### src/rtl/img2col_window_pu_if.sv
// Handshake and data bundle between the img2col window PU, its pixel source,
// the MAC array consumer and the neighbouring PU.
interface img2col_window_pu_if #(
  parameter int DATA_W = 16,
  parameter int K      = 5,
  parameter int STRIDE = 1,
  parameter int LANES  = 2
);
  logic                              start;
  logic                              first;
  logic                              in_valid;
  logic                              in_ready;
  logic [LANES*DATA_W-1:0]           in_data;
  logic [K*K*DATA_W-1:0]             win_out;
  logic                              out_valid;
  logic                              out_ready;
  logic [K*(K-STRIDE)*DATA_W-1:0]    nbr_out;
  logic                              nbr_valid;
  logic                              busy;

  modport master (
    output start, first, in_valid, in_data, out_ready,
    input  in_ready, win_out, out_valid, nbr_out, nbr_valid, busy
  );

  modport slave (
    input  start, first, in_valid, in_data, out_ready,
    output in_ready, win_out, out_valid, nbr_out, nbr_valid, busy
  );
endinterface

### src/rtl/img2col_window_pu.sv
// img2col processing unit: builds one KxK column-major window per round from a
// LANES-wide pixel stream, reusing overlapping columns on sliding rounds.
module img2col_window_pu #(
  parameter int DATA_W = 16,
  parameter int K      = 5,
  parameter int STRIDE = 1,
  parameter int LANES  = 2
) (
  input  logic               clk,
  input  logic               nrst,
  img2col_window_pu_if.slave bus
);

  localparam int N       = K * K;
  localparam int KEEP    = (K - STRIDE) * K;
  localparam int PIXW    = N * DATA_W;
  localparam int NBRW    = KEEP * DATA_W;
  localparam int CW      = $clog2(N + LANES + 1);

  typedef enum logic [1:0] {S_IDLE, S_LOAD, S_EMIT} state_t;

  state_t          state_q, state_d;
  logic [PIXW-1:0] win_q, win_d;
  logic [NBRW-1:0] nbr_q, nbr_d;
  logic            nbr_vld_q, nbr_vld_d;
  logic [CW-1:0]   cnt_q, cnt_d;

  logic handshake, start_acc, beat, last_beat;

  assign handshake = (state_q == S_EMIT) && bus.out_ready;
  assign start_acc = bus.start && ((state_q == S_IDLE) || handshake);
  assign beat      = (state_q == S_LOAD) && bus.in_valid;
  // Every round, full or sliding, ends when the counter reaches K*K.
  assign last_beat = beat && ((int'(cnt_q) + LANES) >= N);

  always_comb begin
    state_d   = state_q;
    win_d     = win_q;
    nbr_d     = nbr_q;
    nbr_vld_d = nbr_vld_q;
    cnt_d     = cnt_q;

    case (state_q)
      S_IDLE:  if (start_acc) state_d = S_LOAD;
      S_LOAD:  if (last_beat) state_d = S_EMIT;
      S_EMIT:  if (handshake) state_d = start_acc ? S_LOAD : S_IDLE;
      default: state_d = S_IDLE;
    endcase

    if (start_acc) begin
      cnt_d = bus.first ? '0 : CW'(KEEP);
      if (!bus.first)
        win_d[0 +: NBRW] = win_q[STRIDE*K*DATA_W +: NBRW];
    end

    if (beat) begin
      for (int l = 0; l < LANES; l++) begin
        if ((int'(cnt_q) + l) < N)
          win_d[(int'(cnt_q) + l)*DATA_W +: DATA_W] = bus.in_data[l*DATA_W +: DATA_W];
      end
      cnt_d = cnt_q + CW'(LANES);
    end

    // Neighbour export sees the window including the final beat's pixels.
    if (last_beat) begin
      nbr_d     = win_d[STRIDE*K*DATA_W +: NBRW];
      nbr_vld_d = 1'b1;
    end
  end

  always_ff @(posedge clk or negedge nrst) begin
    if (!nrst) begin
      state_q   <= S_IDLE;
      win_q     <= '0;
      nbr_q     <= '0;
      nbr_vld_q <= 1'b0;
      cnt_q     <= '0;
    end else begin
      state_q   <= state_d;
      win_q     <= win_d;
      nbr_q     <= nbr_d;
      nbr_vld_q <= nbr_vld_d;
      cnt_q     <= cnt_d;
    end
  end

  assign bus.in_ready  = (state_q == S_LOAD);
  assign bus.out_valid = (state_q == S_EMIT);
  assign bus.busy      = (state_q != S_IDLE);
  assign bus.win_out   = win_q;
  assign bus.nbr_out   = nbr_q;
  assign bus.nbr_valid = nbr_vld_q;

endmodule

### src/flat_wrapper.sv
// flat-port wrapper written by rule: the top's interface ports become plain ports
module img2col_window_pu_flat 
#(
  parameter int DATA_W = 16,
  parameter int K      = 5,
  parameter int STRIDE = 1,
  parameter int LANES  = 2
)
  (clk, nrst, bus_start, bus_first, bus_in_valid, bus_in_data, bus_out_ready, bus_in_ready, bus_win_out, bus_out_valid, bus_nbr_out, bus_nbr_valid, bus_busy);
  img2col_window_pu_if #(.DATA_W(DATA_W), .K(K), .STRIDE(STRIDE), .LANES(LANES)) bus_i ();
  input  logic clk;
  input  logic nrst;
  input wire logic [$bits(bus_i.start)-1:0] bus_start;
  input wire logic [$bits(bus_i.first)-1:0] bus_first;
  input wire logic [$bits(bus_i.in_valid)-1:0] bus_in_valid;
  input wire logic [$bits(bus_i.in_data)-1:0] bus_in_data;
  input wire logic [$bits(bus_i.out_ready)-1:0] bus_out_ready;
  output wire logic [$bits(bus_i.in_ready)-1:0] bus_in_ready;
  output wire logic [$bits(bus_i.win_out)-1:0] bus_win_out;
  output wire logic [$bits(bus_i.out_valid)-1:0] bus_out_valid;
  output wire logic [$bits(bus_i.nbr_out)-1:0] bus_nbr_out;
  output wire logic [$bits(bus_i.nbr_valid)-1:0] bus_nbr_valid;
  output wire logic [$bits(bus_i.busy)-1:0] bus_busy;
  assign bus_i.start = bus_start;
  assign bus_i.first = bus_first;
  assign bus_i.in_valid = bus_in_valid;
  assign bus_i.in_data = bus_in_data;
  assign bus_i.out_ready = bus_out_ready;
  assign bus_in_ready = bus_i.in_ready;
  assign bus_win_out = bus_i.win_out;
  assign bus_out_valid = bus_i.out_valid;
  assign bus_nbr_out = bus_i.nbr_out;
  assign bus_nbr_valid = bus_i.nbr_valid;
  assign bus_busy = bus_i.busy;
  img2col_window_pu #(.DATA_W(DATA_W), .K(K), .STRIDE(STRIDE), .LANES(LANES)) u_core (.clk(clk), .nrst(nrst), .bus(bus_i));
endmodule
### config.mk
export PLATFORM = asap7
export DESIGN_NAME = img2col_window_pu_flat
export DESIGN_NICKNAME = d
export VERILOG_FILES = /design/src/rtl/img2col_window_pu_if.sv /design/src/rtl/img2col_window_pu.sv /design/src/flat_wrapper.sv
export SDC_FILE = /design/constraint.sdc
export NUM_CORES = 1
export LEC_CHECK = 0
export ABC_CLOCK_PERIOD_IN_PS = 1060
export BUFFER_PORTS_ARGS = -buffer_cell BUFx4_ASAP7_75t_R
export CAP_MARGIN = 20
export CORE_MARGIN = 1
export CORE_UTILIZATION = 45
export CORNER = WC
export DETAILED_ROUTE_END_ITERATION = 12
export HOLD_SLACK_MARGIN = 15.0
export PLACE_DENSITY_LB_ADDON = 0.12
export SYNTH_ARGS = -nofsm -noshare
export SYNTH_HDL_FRONTEND = slang
export SYNTH_SLANG_ARGS = --single-unit
### constraint.sdc
# times in ps, capacitances in fF
create_clock -name clk -period 1060 [get_ports clk]
set_clock_uncertainty 10 [all_clocks]
set_input_delay 212 -clock clk [delete_from_list [all_inputs] [get_ports clk]]
set_output_delay 212 -clock clk [all_outputs]
set_load 5 [all_outputs]
==> impl_metrics.json, run 1 <==
{
  "outcome": "finished clean",
  "tightest_slew_ps": 314,
  "p_leak_uw": 6.02,
  "syn_area_um2": 545,
  "routed_via_density": 8.29,
  "rsz0062_at_grt": "false",
  "cts_max_path_buffers": 3,
  "min_path_type": "in2async",
  "period_share_pct": 78.8,
  "clockRootBuffer": "BUFx8",
  "vias": 44500,
  "cts_hold_buf": 0,
  "synth_common_cells": "731 x INVx1, 727 x DFFASRHQNx1, 640 x AO21x1, 375 x OA21x2, 260 x NAND2x1",
  "drc_errors": 0,
  "yosys-top-cells-area": "DFFASRHQNx1 51%, AO21x1 10%, OA21x2 7.0%",
  "grt_pass1_wl_mm": 26.6,
  "async_flop_share_pct": 100,
  "synth-compound-area-share_pct": 28.5,
  "wire_per_inst_um": 3.68,
  "antennaDiodeCount": 0,
  "period_minus_slack_ps": 835,
  "initial_core_util_pct": 45.4,
  "switching_power_uw": 1910,
  "yosys.area.top_type": "DFFASRHQNx1",
  "ys.warnings.count": 1,
  "pin_count": 762,
  "m3_length_mm": 9.02,
  "die_h_um": 36.8,
  "setup_viol": 0,
  "grt.overflow.total": 0,
  "post-dp-hpwl_mm": 13.6,
  "worstPathArrival_ps": 934,
  "worstSetupPathType": "reg2reg",
  "numCtsBuffers": 44,
  "dr.pass1.iters": 4,
  "hold_slack_ps": 47.2,
  "dr_wl_m4_mm": 3.37,
  "yosysUniqueCellTypes": 34,
  "path_cells": "OA211x2 -> BUFx5 -> BUFx2 -> AO21x1 -> OA221x2 -> OA21x2",
  "end_kind": "register",
  "die_area_um2": 1350,
  "synth-xor-area-share_pct": 0,
  "synth-simple-area-share_pct": 9.90,
  "port_buffers": 761,
  "design.core.area_um2": 1200,
  "pwr-share-seq_pct": 29.7,
  "relSlewSlack_pct": 1.96,
  "cts_tree": "built",
  "worstPathRequired_ps": 1159,
  "power_density_nw_per_um2": 6720,
  "synth_comb_area_leader": "compound AO/OA/AOI/OAI gates",
  "wl_m2_mm": 6.72,
  "slowest_delay_ps": 152,
  "synth_top_area_share_pct": 50.6,
  "postLayoutCoreUtil_pct": 55.2,
  "fin_tns_setup_ps": 0,
  "nets": 5051,
  "insertion_delay_ps": 150,
  "synth_seq_cells": 727,
  "die_x_um": 36.8,
  "wirelength_mm": 19.8,
  "syn_inst": 3746,
  "cts.sinks": 727,
  "gp_congestion": 0.614,
  "cts-resized-gates": 0,
  "crit_slowest_cell": "OA211x2",
  "synthToLayoutAreaGrowth_pct": 21.5,
  "first_global_vias": 35500,
  "synthAdderAreaFrac_pct": 0,
  "seq_area_frac_synth_pct": 50.6,
  "total_power_uw": 4450,
  "ant_nets": 0,
  "p_comb_share_pct": 58.8,
  "critPathMaxFanout": 71,
  "drive_above_1_share_pct": 31.1,
  "cts_setup_buffers": 0,
  "clk_pin_slew_ps": 24,
  "hold_viol": 0,
  "pwr-share-clk_pct": 11.6,
  "rows": 128,
  "drtIter0Drc": 1217,
  "swShare_pct": 43.0,
  "drv_slew": 0,
  "yosys_most_used_dff": "DFFASRHQNx1",
  "fmax_mhz": 1200,
  "htree_num_levels": 2,
  "cp-start-kind": "register",
  "yosysMostFrequentCell": "INVx1",
  "p_int_uw": 2530,
  "avgSynthCellArea_um2": 0.145,
  "max_cap_violations": 0,
  "reg2regPathDepth": 6,
  "grt_usage_pct": 16.8,
  "grt_max_degree": 82,
  "ir_drop_mv": 2.16
}
[worst paths after layout]
kind                                            from                      end  slack [ps]
worst max-delay path               u_core.state_q[1]   u_core.bus.nbr_out[66]         225
worst min-delay path                            nrst  u_core.bus.nbr_out[276]          47
worst max register to register     u_core.state_q[1]   u_core.bus.nbr_out[66]         225
worst min register to register  u_core.bus.nbr_valid     u_core.bus.nbr_valid          73
max in group asynchronous                       nrst   u_core.bus.nbr_out[35]         598
min in group clk                u_core.bus.nbr_valid     u_core.bus.nbr_valid          73
[layout by cell type, fill, tap and decap left out, types with 40 or more instances in the layout]
cell type,n
BUFx4,760
INVx1,731
DFFASRHQNx1,727
TIEHIx1,727
AO21x1,640
OA21x2,375
NAND2x1,260
OA211x2,98
OA221x2,96
AND3x1,93
AND2x2,72
OR3x1,62
AOI21x1,61
AOI221x1,61
NAND3x1,51
BUFx2,45
BUFx16f,40
[cell families after synthesis]
| family | count (synthesis) |
|---|---|
| compound gates | 1375 |
| other cells | 1 |
| flops | 727 |
| buf+inv | 1075 |
| simple gates | 568 |
[layout make-up]
cell class	instances	area (um^2)
Clock buffer	74	18.1
Timing Repair Buffer	836	85.0
Inverter	734	32.2
Multi-Input combinational cell	1943	209
Tap cell	321	9.36
Sequential cell	727	276
Tie cell	727	31.8
Fill cell	6660	538
Clock inverter	7	0.700
[flip-flops by register name (all words and copies together) (netlist names)]
| register | flops |
|---|---|
| u_core.state_q | 2 |
| u_core.bus.nbr_out | 320 |
| u_core.bus.win_out | 400 |
| u_core.bus.nbr_valid | 1 |
| u_core.cnt_q | 4 |
[critical path: cells and delay by family, from the launching register on]
kind | cells | cell delay (ps)
compound gates | 4 | 275
buf+inv | 2 | 260
flops | 1 | 149
[routing by layer]
metal | GRT usage [%] | part of all wire (%) | up-vias
M7 | 0 | 0 | -
M3 | 31.9 | 46 | 4489
M6 | 0 | 0.071 | 0
M2 | 40.8 | 34 | 25300
M1 | - | - | 14100
M5 | 3.28 | 3.3 | 10
M4 | 7.14 | 17 | 637
[through the flow]
step,std cells,setup slack [ps],cell area [um^2]
6_report,5369,225,662
5_1_grt,5369,233,662
4_1_cts,5369,302,662
3_5_place_dp,5288,232,643
3_3_place_gp,5288,234,643
2_1_floorplan,4472,505,576
[power by group through the flow]
stage                     logic (uW)  registers (uW)  clock network [uW]
after floorplan                 1810            1290                   0
after global placement          2590            1320                   0
after detailed placement        2600            1330                   0
after CTS                       2610            1320                 512
after global routing            2690            1330                 531
final                           2610            1320                 515
(Power assumes the default switching activity.)
==> run 2: changes to the inputs <==
--- a/config.mk
+++ b/config.mk
@@ -5,7 +5,8 @@
 export SDC_FILE = /design/constraint.sdc
 export NUM_CORES = 1
 export LEC_CHECK = 0
-export ABC_CLOCK_PERIOD_IN_PS = 1060
+export ABC_AREA = 1
+export ABC_CLOCK_PERIOD_IN_PS = 730
 export BUFFER_PORTS_ARGS = -buffer_cell BUFx4_ASAP7_75t_R
 export CAP_MARGIN = 20
 export CORE_MARGIN = 1
==> constraint.sdc (replaced) <==
# times in ps, capacitances in fF
create_clock -name clk -period 730 [get_ports clk]
set_clock_uncertainty 10 [all_clocks]
set_input_delay 146 -clock clk [delete_from_list [all_inputs] [get_ports clk]]
set_output_delay 146 -clock clk [all_outputs]
set_load 5 [all_outputs]
==> run 2 against run 1 <==
- sequential power grew 28%
- combinational power grew 46%
- core utilization shrank 0.31 points
- sequential cell count is the same
- cell count grew 17%
- sequential share of layout area shrank 4.5 points
- cell area grew 12%
- via count grew 7.4%
- clock power grew 45%
- first-iteration DRC count shrank 20%
- power grew 41%
- critical path type unchanged
==> impl_metrics.json, run 2 <==
{
  "vias": 47800,
  "ys.warnings.count": 1,
  "p_leak_uw": 6.84,
  "grt_usage_pct": 16.7,
  "seq_area_frac_synth_pct": 44.8,
  "final_cell_mix": "1042 x INVx1, 759 x BUFx4, 727 x DFFASRHQNx1, 727 x TIEHIx1, 469 x NAND2x1",
  "critPathMaxFanout": 29,
  "crit_slowest_cell": "DFFASRHQNx1",
  "tightest_slew_ps": 300,
  "port_buffers": 761,
  "worstSetupPathType": "reg2reg",
  "ant_nets": 0,
  "cp-start-kind": "register",
  "drtIter0Drc": 970,
  "post-dp-hpwl_mm": 15.9,
  "die_area_um2": 1520,
  "rows": 136,
  "yosysMostFrequentCell": "INVx1",
  "p_comb_share_pct": 61.0,
  "p_int_uw": 3230,
  "die_h_um": 39.0,
  "routed_via_density": 7.63,
  "die_x_um": 39.0,
  "ir_drop_mv": 3.47,
  "dr_wl_m4_mm": 3.14,
  "fin_tns_setup_ps": 0,
  "synth_seq_cells": 727,
  "worstPathArrival_ps": 737,
  "async_flop_share_pct": 100,
  "critPathBufInv": 3,
  "wl_m2_mm": 8.03,
  "switching_power_uw": 3010,
  "m3_length_mm": 10.1,
  "total_power_uw": 6250,
  "cts-resized-gates": 0,
  "cts_tree": "built",
  "syn_area_um2": 615,
  "grt.overflow.total": 0,
  "yosys_most_used_dff": "DFFASRHQNx1",
  "clockRootBuffer": "BUFx8",
  "drv_slew": 0,
  "antennaDiodeCount": 0,
  "outcome": "finished clean",
  "drive_above_1_share_pct": 19.0,
  "fmax_mhz": 1550,
  "htree_num_levels": 2,
  "slowest_delay_ps": 135,
  "cp_top_family": "buffers and inverters",
  "cts_setup_buffers": 0,
  "post-place-ws_ps": 90.4,
  "yosys.area.top_type": "DFFASRHQNx1",
  "register_area_um2": 276,
  "nets": 5924,
  "dp.cells": 6177,
  "relSlewSlack_pct": 6.34,
  "drc_errors": 0,
  "final_cells": 6262,
  "synth_top_area_share_pct": 44.8,
  "power_density_nw_per_um2": 8420,
  "multi_input_area_um2": 268,
  "top_layer": "M5",
  "largest_reg_flops": 400,
  "nFillCells": 7564,
  "postLayoutCoreUtil_pct": 54.8,
  "pwr-share-clk_pct": 11.9,
  "insertion_delay_ps": 152,
  "wirelength_mm": 21.7,
  "end_kind": "register",
  "synthToLayoutAreaGrowth_pct": 20.8,
  "path_cells": "INVx2 -> NAND3x2 -> INVx6 -> NAND2x1 -> INVx3 -> AOI22x1",
  "period_share_pct": 88.1,
  "swShare_pct": 48.2,
  "pin_count": 762,
  "gp_congestion": 0.608,
  "clk_pin_slew_ps": 26,
  "setup_viol": 0,
  "period_minus_slack_ps": 643,
  "yosys-top-cells-area": "DFFASRHQNx1 45%, NAND3x1 9.5%, AOI21x1 8.4%",
  "syn_inst": 4531,
  "timing.final.ws_setup_ps": 86.7,
  "initial_core_util_pct": 45.4,
  "design.core.area_um2": 1350,
  "numCtsBuffers": 45,
  "max_cap_violations": 0,
  "wire_per_inst_um": 3.47,
  "min_path_type": "in2reg",
  "worstPathRequired_ps": 823,
  "final_common_cell": "INVx1",
  "avgSynthCellArea_um2": 0.136,
  "synth_common_cells": "1072 x INVx1, 727 x DFFASRHQNx1, 469 x NAND2x1, 445 x AOI21x1, 427 x OAI21x1",
  "hold_viol": 0,
  "cts.sinks": 727,
  "cts_max_path_buffers": 3,
  "grt_pass1_wl_mm": 29.5,
  "yosysUniqueCellTypes": 28,
  "first_global_vias": 39100,
  "rsz0062_at_grt": "false",
  "grt_max_degree": 82,
  "pwr-share-seq_pct": 27.1,
  "dr.pass1.iters": 5
}
[run 2: changes by cell type after synthesis, moves of 61 or more]
| cell | previous run | this run |
|---|---|---|
| AO21x1 | 640 | 52 |
| OAI21x1 | 2 | 427 |
| NOR2x1 | 6 | 406 |
| AOI21x1 | 61 | 445 |
| INVx1 | 731 | 1072 |
| NAND3x1 | 51 | 364 |
| OA21x2 | 375 | 70 |
| NAND2x1 | 260 | 469 |
| OA211x2 | 98 | 0 |
| OA221x2 | 96 | 0 |
| AOI221x1 | 61 | 0 |
[run 2: repair_timing]
| action | CTS | global route |
|---|---|---|
| endpoints found under the hold margin | 26 | 0 |
| hold buffers | 3 | 0 |
| setup endpoints to repair | 0 | 0 |
[run 2: kinds of logic after synthesis]
logic type	after synthesis	share of synthesized area, %
compound gates	1027	19.2
buf+inv	1397	11.7
other cells	1	0.00712
simple gates	1379	24.3
flops	727	44.8
[run 2: cell type report]
class | instances | share of cell area, %
clock buffer | 60 | 2.23
clock inverter | 22 | 0.261
inverter | 1080 | 6.47
multi-input combinational | 2406 | 36.0
sequential | 727 | 37.1
tap | 341 | 1.34
tie | 727 | 4.28
timing repair buffer | 899 | 12.3
[run 2: final timing paths]
path                                        from                 endpoint  slack [ps]  depth (start not counted)
max in group asynchronous                   nrst  u_core.bus.win_out[182]         437                          5
min reg2reg                u_core.bus.win_out[3]    u_core.bus.win_out[3]          72                          1
max                            u_core.state_q[0]   u_core.bus.win_out[23]          87                          6
min in group asynchronous                   nrst  u_core.bus.nbr_out[144]          45                          3
max reg2reg                    u_core.state_q[0]   u_core.bus.win_out[23]          87                          6
min                              bus_in_data[27]  u_core.bus.win_out[379]          30                          3
[run 2: worst reg2reg max path, stage by stage, from the launching register on]
cell	delay, ps
DFFASRHQNx1	135
INVx2	42
NAND3x2	62
INVx6	64
NAND2x1	101
INVx3	108
AOI22x1	74
[run 2: power by group through the flow]
| stage | Clock (uW) | Combinational, uW | Sequential (uW) |
|---|---|---|---|
| 6_report | 745 | 3820 | 1690 |
| 5_1_grt | 774 | 3950 | 1710 |
| 4_1_cts | 745 | 3810 | 1690 |
| 3_5_place_dp | 0 | 3800 | 1710 |
| 3_3_place_gp | 0 | 3780 | 1710 |
| 2_1_floorplan | 0 | 2630 | 1690 |
[run 2: through the flow]
stage               area, um^2  hold WS [ps]
floorplan                  646          68.8
global placement           724          72.2
detailed placement         724          72.8
CTS                        743          18.0
global route               743          17.1
finish                     743          29.8
[run 2: metal layers]
| layer | vias up | track usage (%) |
|---|---|---|
| M5 | 0 | 2.14 |
| M3 | 4112 | 32.2 |
| M2 | 27400 | 41.3 |
| M6 | 0 | 0 |
| M1 | 15700 | - |
| M7 | - | 0 |
| M4 | 527 | 6.74 |
==> run 3: changes to the inputs <==
--- a/config.mk
+++ b/config.mk
@@ -6,7 +6,7 @@
 export NUM_CORES = 1
 export LEC_CHECK = 0
 export ABC_AREA = 1
-export ABC_CLOCK_PERIOD_IN_PS = 730
+export ABC_CLOCK_PERIOD_IN_PS = 720
 export BUFFER_PORTS_ARGS = -buffer_cell BUFx4_ASAP7_75t_R
 export CAP_MARGIN = 20
 export CORE_MARGIN = 1
==> constraint.sdc (replaced) <==
# times in ps, capacitances in fF
create_clock -name clk -period 720 [get_ports clk]
set_clock_uncertainty 10 [all_clocks]
set_input_delay 144 -clock clk [delete_from_list [all_inputs] [get_ports clk]]
set_output_delay 144 -clock clk [all_outputs]
set_load 5 [all_outputs]
==> run 3 against run 2 <==
- worst hold slack better by 4.8 ps
- worst setup slack worse by 38 ps
- the flow now finishes with violations (max-slew violations)
- power is 1.2% higher
- die area is the same
- critical endpoint is now u_core.bus.nbr_out[235]
- core utilization grew 0.074 points
- combinational power grew 1%
- register-to-register slack worse by 38 ps
- global-route usage is 0.20 points lower
- critical path type unchanged
- maximum frequency shrank 4.2%
- cell count about the same
- clock power grew 0.7%
- cell area is 0.14% higher
==> impl_metrics.json, run 3 (synthesis gave the netlist of run 2 again) <==
{
  "drtIter0Drc": 973,
  "critPathMaxFanout": 59,
  "grt_usage_pct": 16.5,
  "min_path_type": "in2reg",
  "p_leak_uw": 6.90,
  "ant_nets": 0,
  "max_cap_violations": 0,
  "synthToLayoutAreaGrowth_pct": 21.0,
  "port_buffers": 761,
  "insertion_delay_ps": 146,
  "grt_max_degree": 73,
  "cp-start-kind": "register",
  "timing.final.ws_setup_ps": 48.8,
  "hold_viol": 0,
  "grt_pass1_wl_mm": 29.1,
  "clk_pin_slew_ps": 25,
  "cts-resized-gates": 0,
  "rows": 136,
  "cts_setup_buffers": 0,
  "period_share_pct": 93.2,
  "htree_num_levels": 2,
  "die_x_um": 39.0,
  "violations": "max-slew violations",
  "first_global_vias": 38800,
  "critPathBufInv": 3,
  "power_density_nw_per_um2": 8510,
  "routed_via_density": 7.61,
  "cp_top_family": "buffers and inverters",
  "wirelength_mm": 21.6,
  "post-place-ws_ps": 88.9,
  "numCtsBuffers": 45,
  "die_area_um2": 1520,
  "outcome": "complete, but fails checks",
  "final_common_cell": "INVx1",
  "die_h_um": 39.0,
  "gp_congestion": 0.599,
  "vias": 47700,
  "post-dp-hpwl_mm": 15.9,
  "largest_reg_flops": 400,
  "final_cell_mix": "1042 x INVx1, 759 x BUFx4, 727 x DFFASRHQNx1, 727 x TIEHIx1, 469 x NAND2x1",
  "worstPathRequired_ps": 815,
  "antennaDiodeCount": 0,
  "path_cells": "INVx2 -> NAND3x2 -> INVx6 -> BUFx6f -> NAND3x1 -> OAI21x1 -> AOI21x1",
  "dr.pass1.iters": 4,
  "cts_hold_buf": 3,
  "crit_slowest_cell": "DFFASRHQNx1",
  "initial_core_util_pct": 45.4,
  "wire_per_inst_um": 3.44,
  "rsz0062_at_grt": "false",
  "pin_count": 762,
  "drc_errors": 0,
  "ir_drop_mv": 3.62,
  "drive_above_1_share_pct": 19.0,
  "grt.overflow.total": 0,
  "worstSetupPathType": "reg2reg",
  "fin_tns_setup_ps": 0,
  "cts.sinks": 727,
  "period_minus_slack_ps": 671,
  "end_kind": "register",
  "clockRootBuffer": "BUFx8",
  "cts_tree": "built",
  "cts_max_path_buffers": 3,
  "fmax_mhz": 1490,
  "design.core.area_um2": 1350,
  "drv_slew": 21,
  "nets": 5930,
  "relSlewSlack_pct": -3.92,
  "tightest_slew_ps": 333,
  "setup_viol": 0,
  "worstPathArrival_ps": 766,
  "slowest_delay_ps": 139
}
[run 3: cell types whose count changed in the layout (fill, tap and decap cells not counted), sizes merged]
cell  change
BUF      +17
INV      -16
[run 3: power breakdown]
group          switching (uW)  total [uW]  internal, uW  leakage (uW)
clock                     346         750           404         0.384
sequential                158        1720          1560          1.71
combinational            2530        3860          1330          4.81
[run 3: worst reg2reg max path, stage delays in order, from the launching register on]
cell	delay (ps)
DFFASRHQNx1	139
INVx2	43
NAND3x2	61
INVx6	68
BUFx6f	76
NAND3x1	173
OAI21x1	38
AOI21x1	24
[run 3: through the flow]
step                utilization, %  instances  instance area [um^2]  power, uW  hold WS [ps]
finish                        54.9       6263                   744       6330          34.6
global route                  54.9       6263                   744       6510          23.0
CTS                           54.9       6263                   744       6320          23.8
detailed placement            53.6       6183                   725       5580          74.3
global placement              53.6       6183                   725       5560          72.7
floorplan                        -       5257                   646       4370          68.8
[run 3: path summary, 6_finish.rpt]
check	start	end	slack (ps)	depth (start not counted)
setup reg to reg	u_core.state_q[0]	u_core.bus.nbr_out[235]	49	7
hold / removal	bus_in_data[24]	u_core.bus.win_out[376]	35	3
setup / recovery	u_core.state_q[0]	u_core.bus.nbr_out[235]	49	7
max in group asynchronous	nrst	u_core.bus.win_out[199]	425	4
min in group asynchronous	nrst	u_core.bus.win_out[221]	42	3
hold reg to reg	u_core.bus.win_out[3]	u_core.bus.win_out[3]	76	1
[run 3: layout make-up]
| type | count | area, um^2 |
|---|---|---|
| Fill cell | 7520 | 611 |
| Sequential cell | 727 | 276 |
| Multi-Input combinational cell | 2406 | 268 |
| Timing Repair Buffer | 905 | 92.6 |
| Inverter | 1080 | 48.0 |
| Tie cell | 727 | 31.8 |
| Clock buffer | 71 | 17.8 |
| Tap cell | 341 | 9.94 |
| Clock inverter | 6 | 0.496 |
[run 3: layer usage]
| layer | GRT usage, % | up-vias | routed length, um |
|---|---|---|---|
| M1 | - | 15800 | - |
| M2 | 41.0 | 27300 | 8030 |
| M3 | 31.2 | 4059 | 9880 |
| M4 | 6.82 | 529 | 3090 |
| M5 | 2.52 | 8 | 545 |
| M6 | 0 | 0 | 9 |
| M7 | 0 | - | 0 |
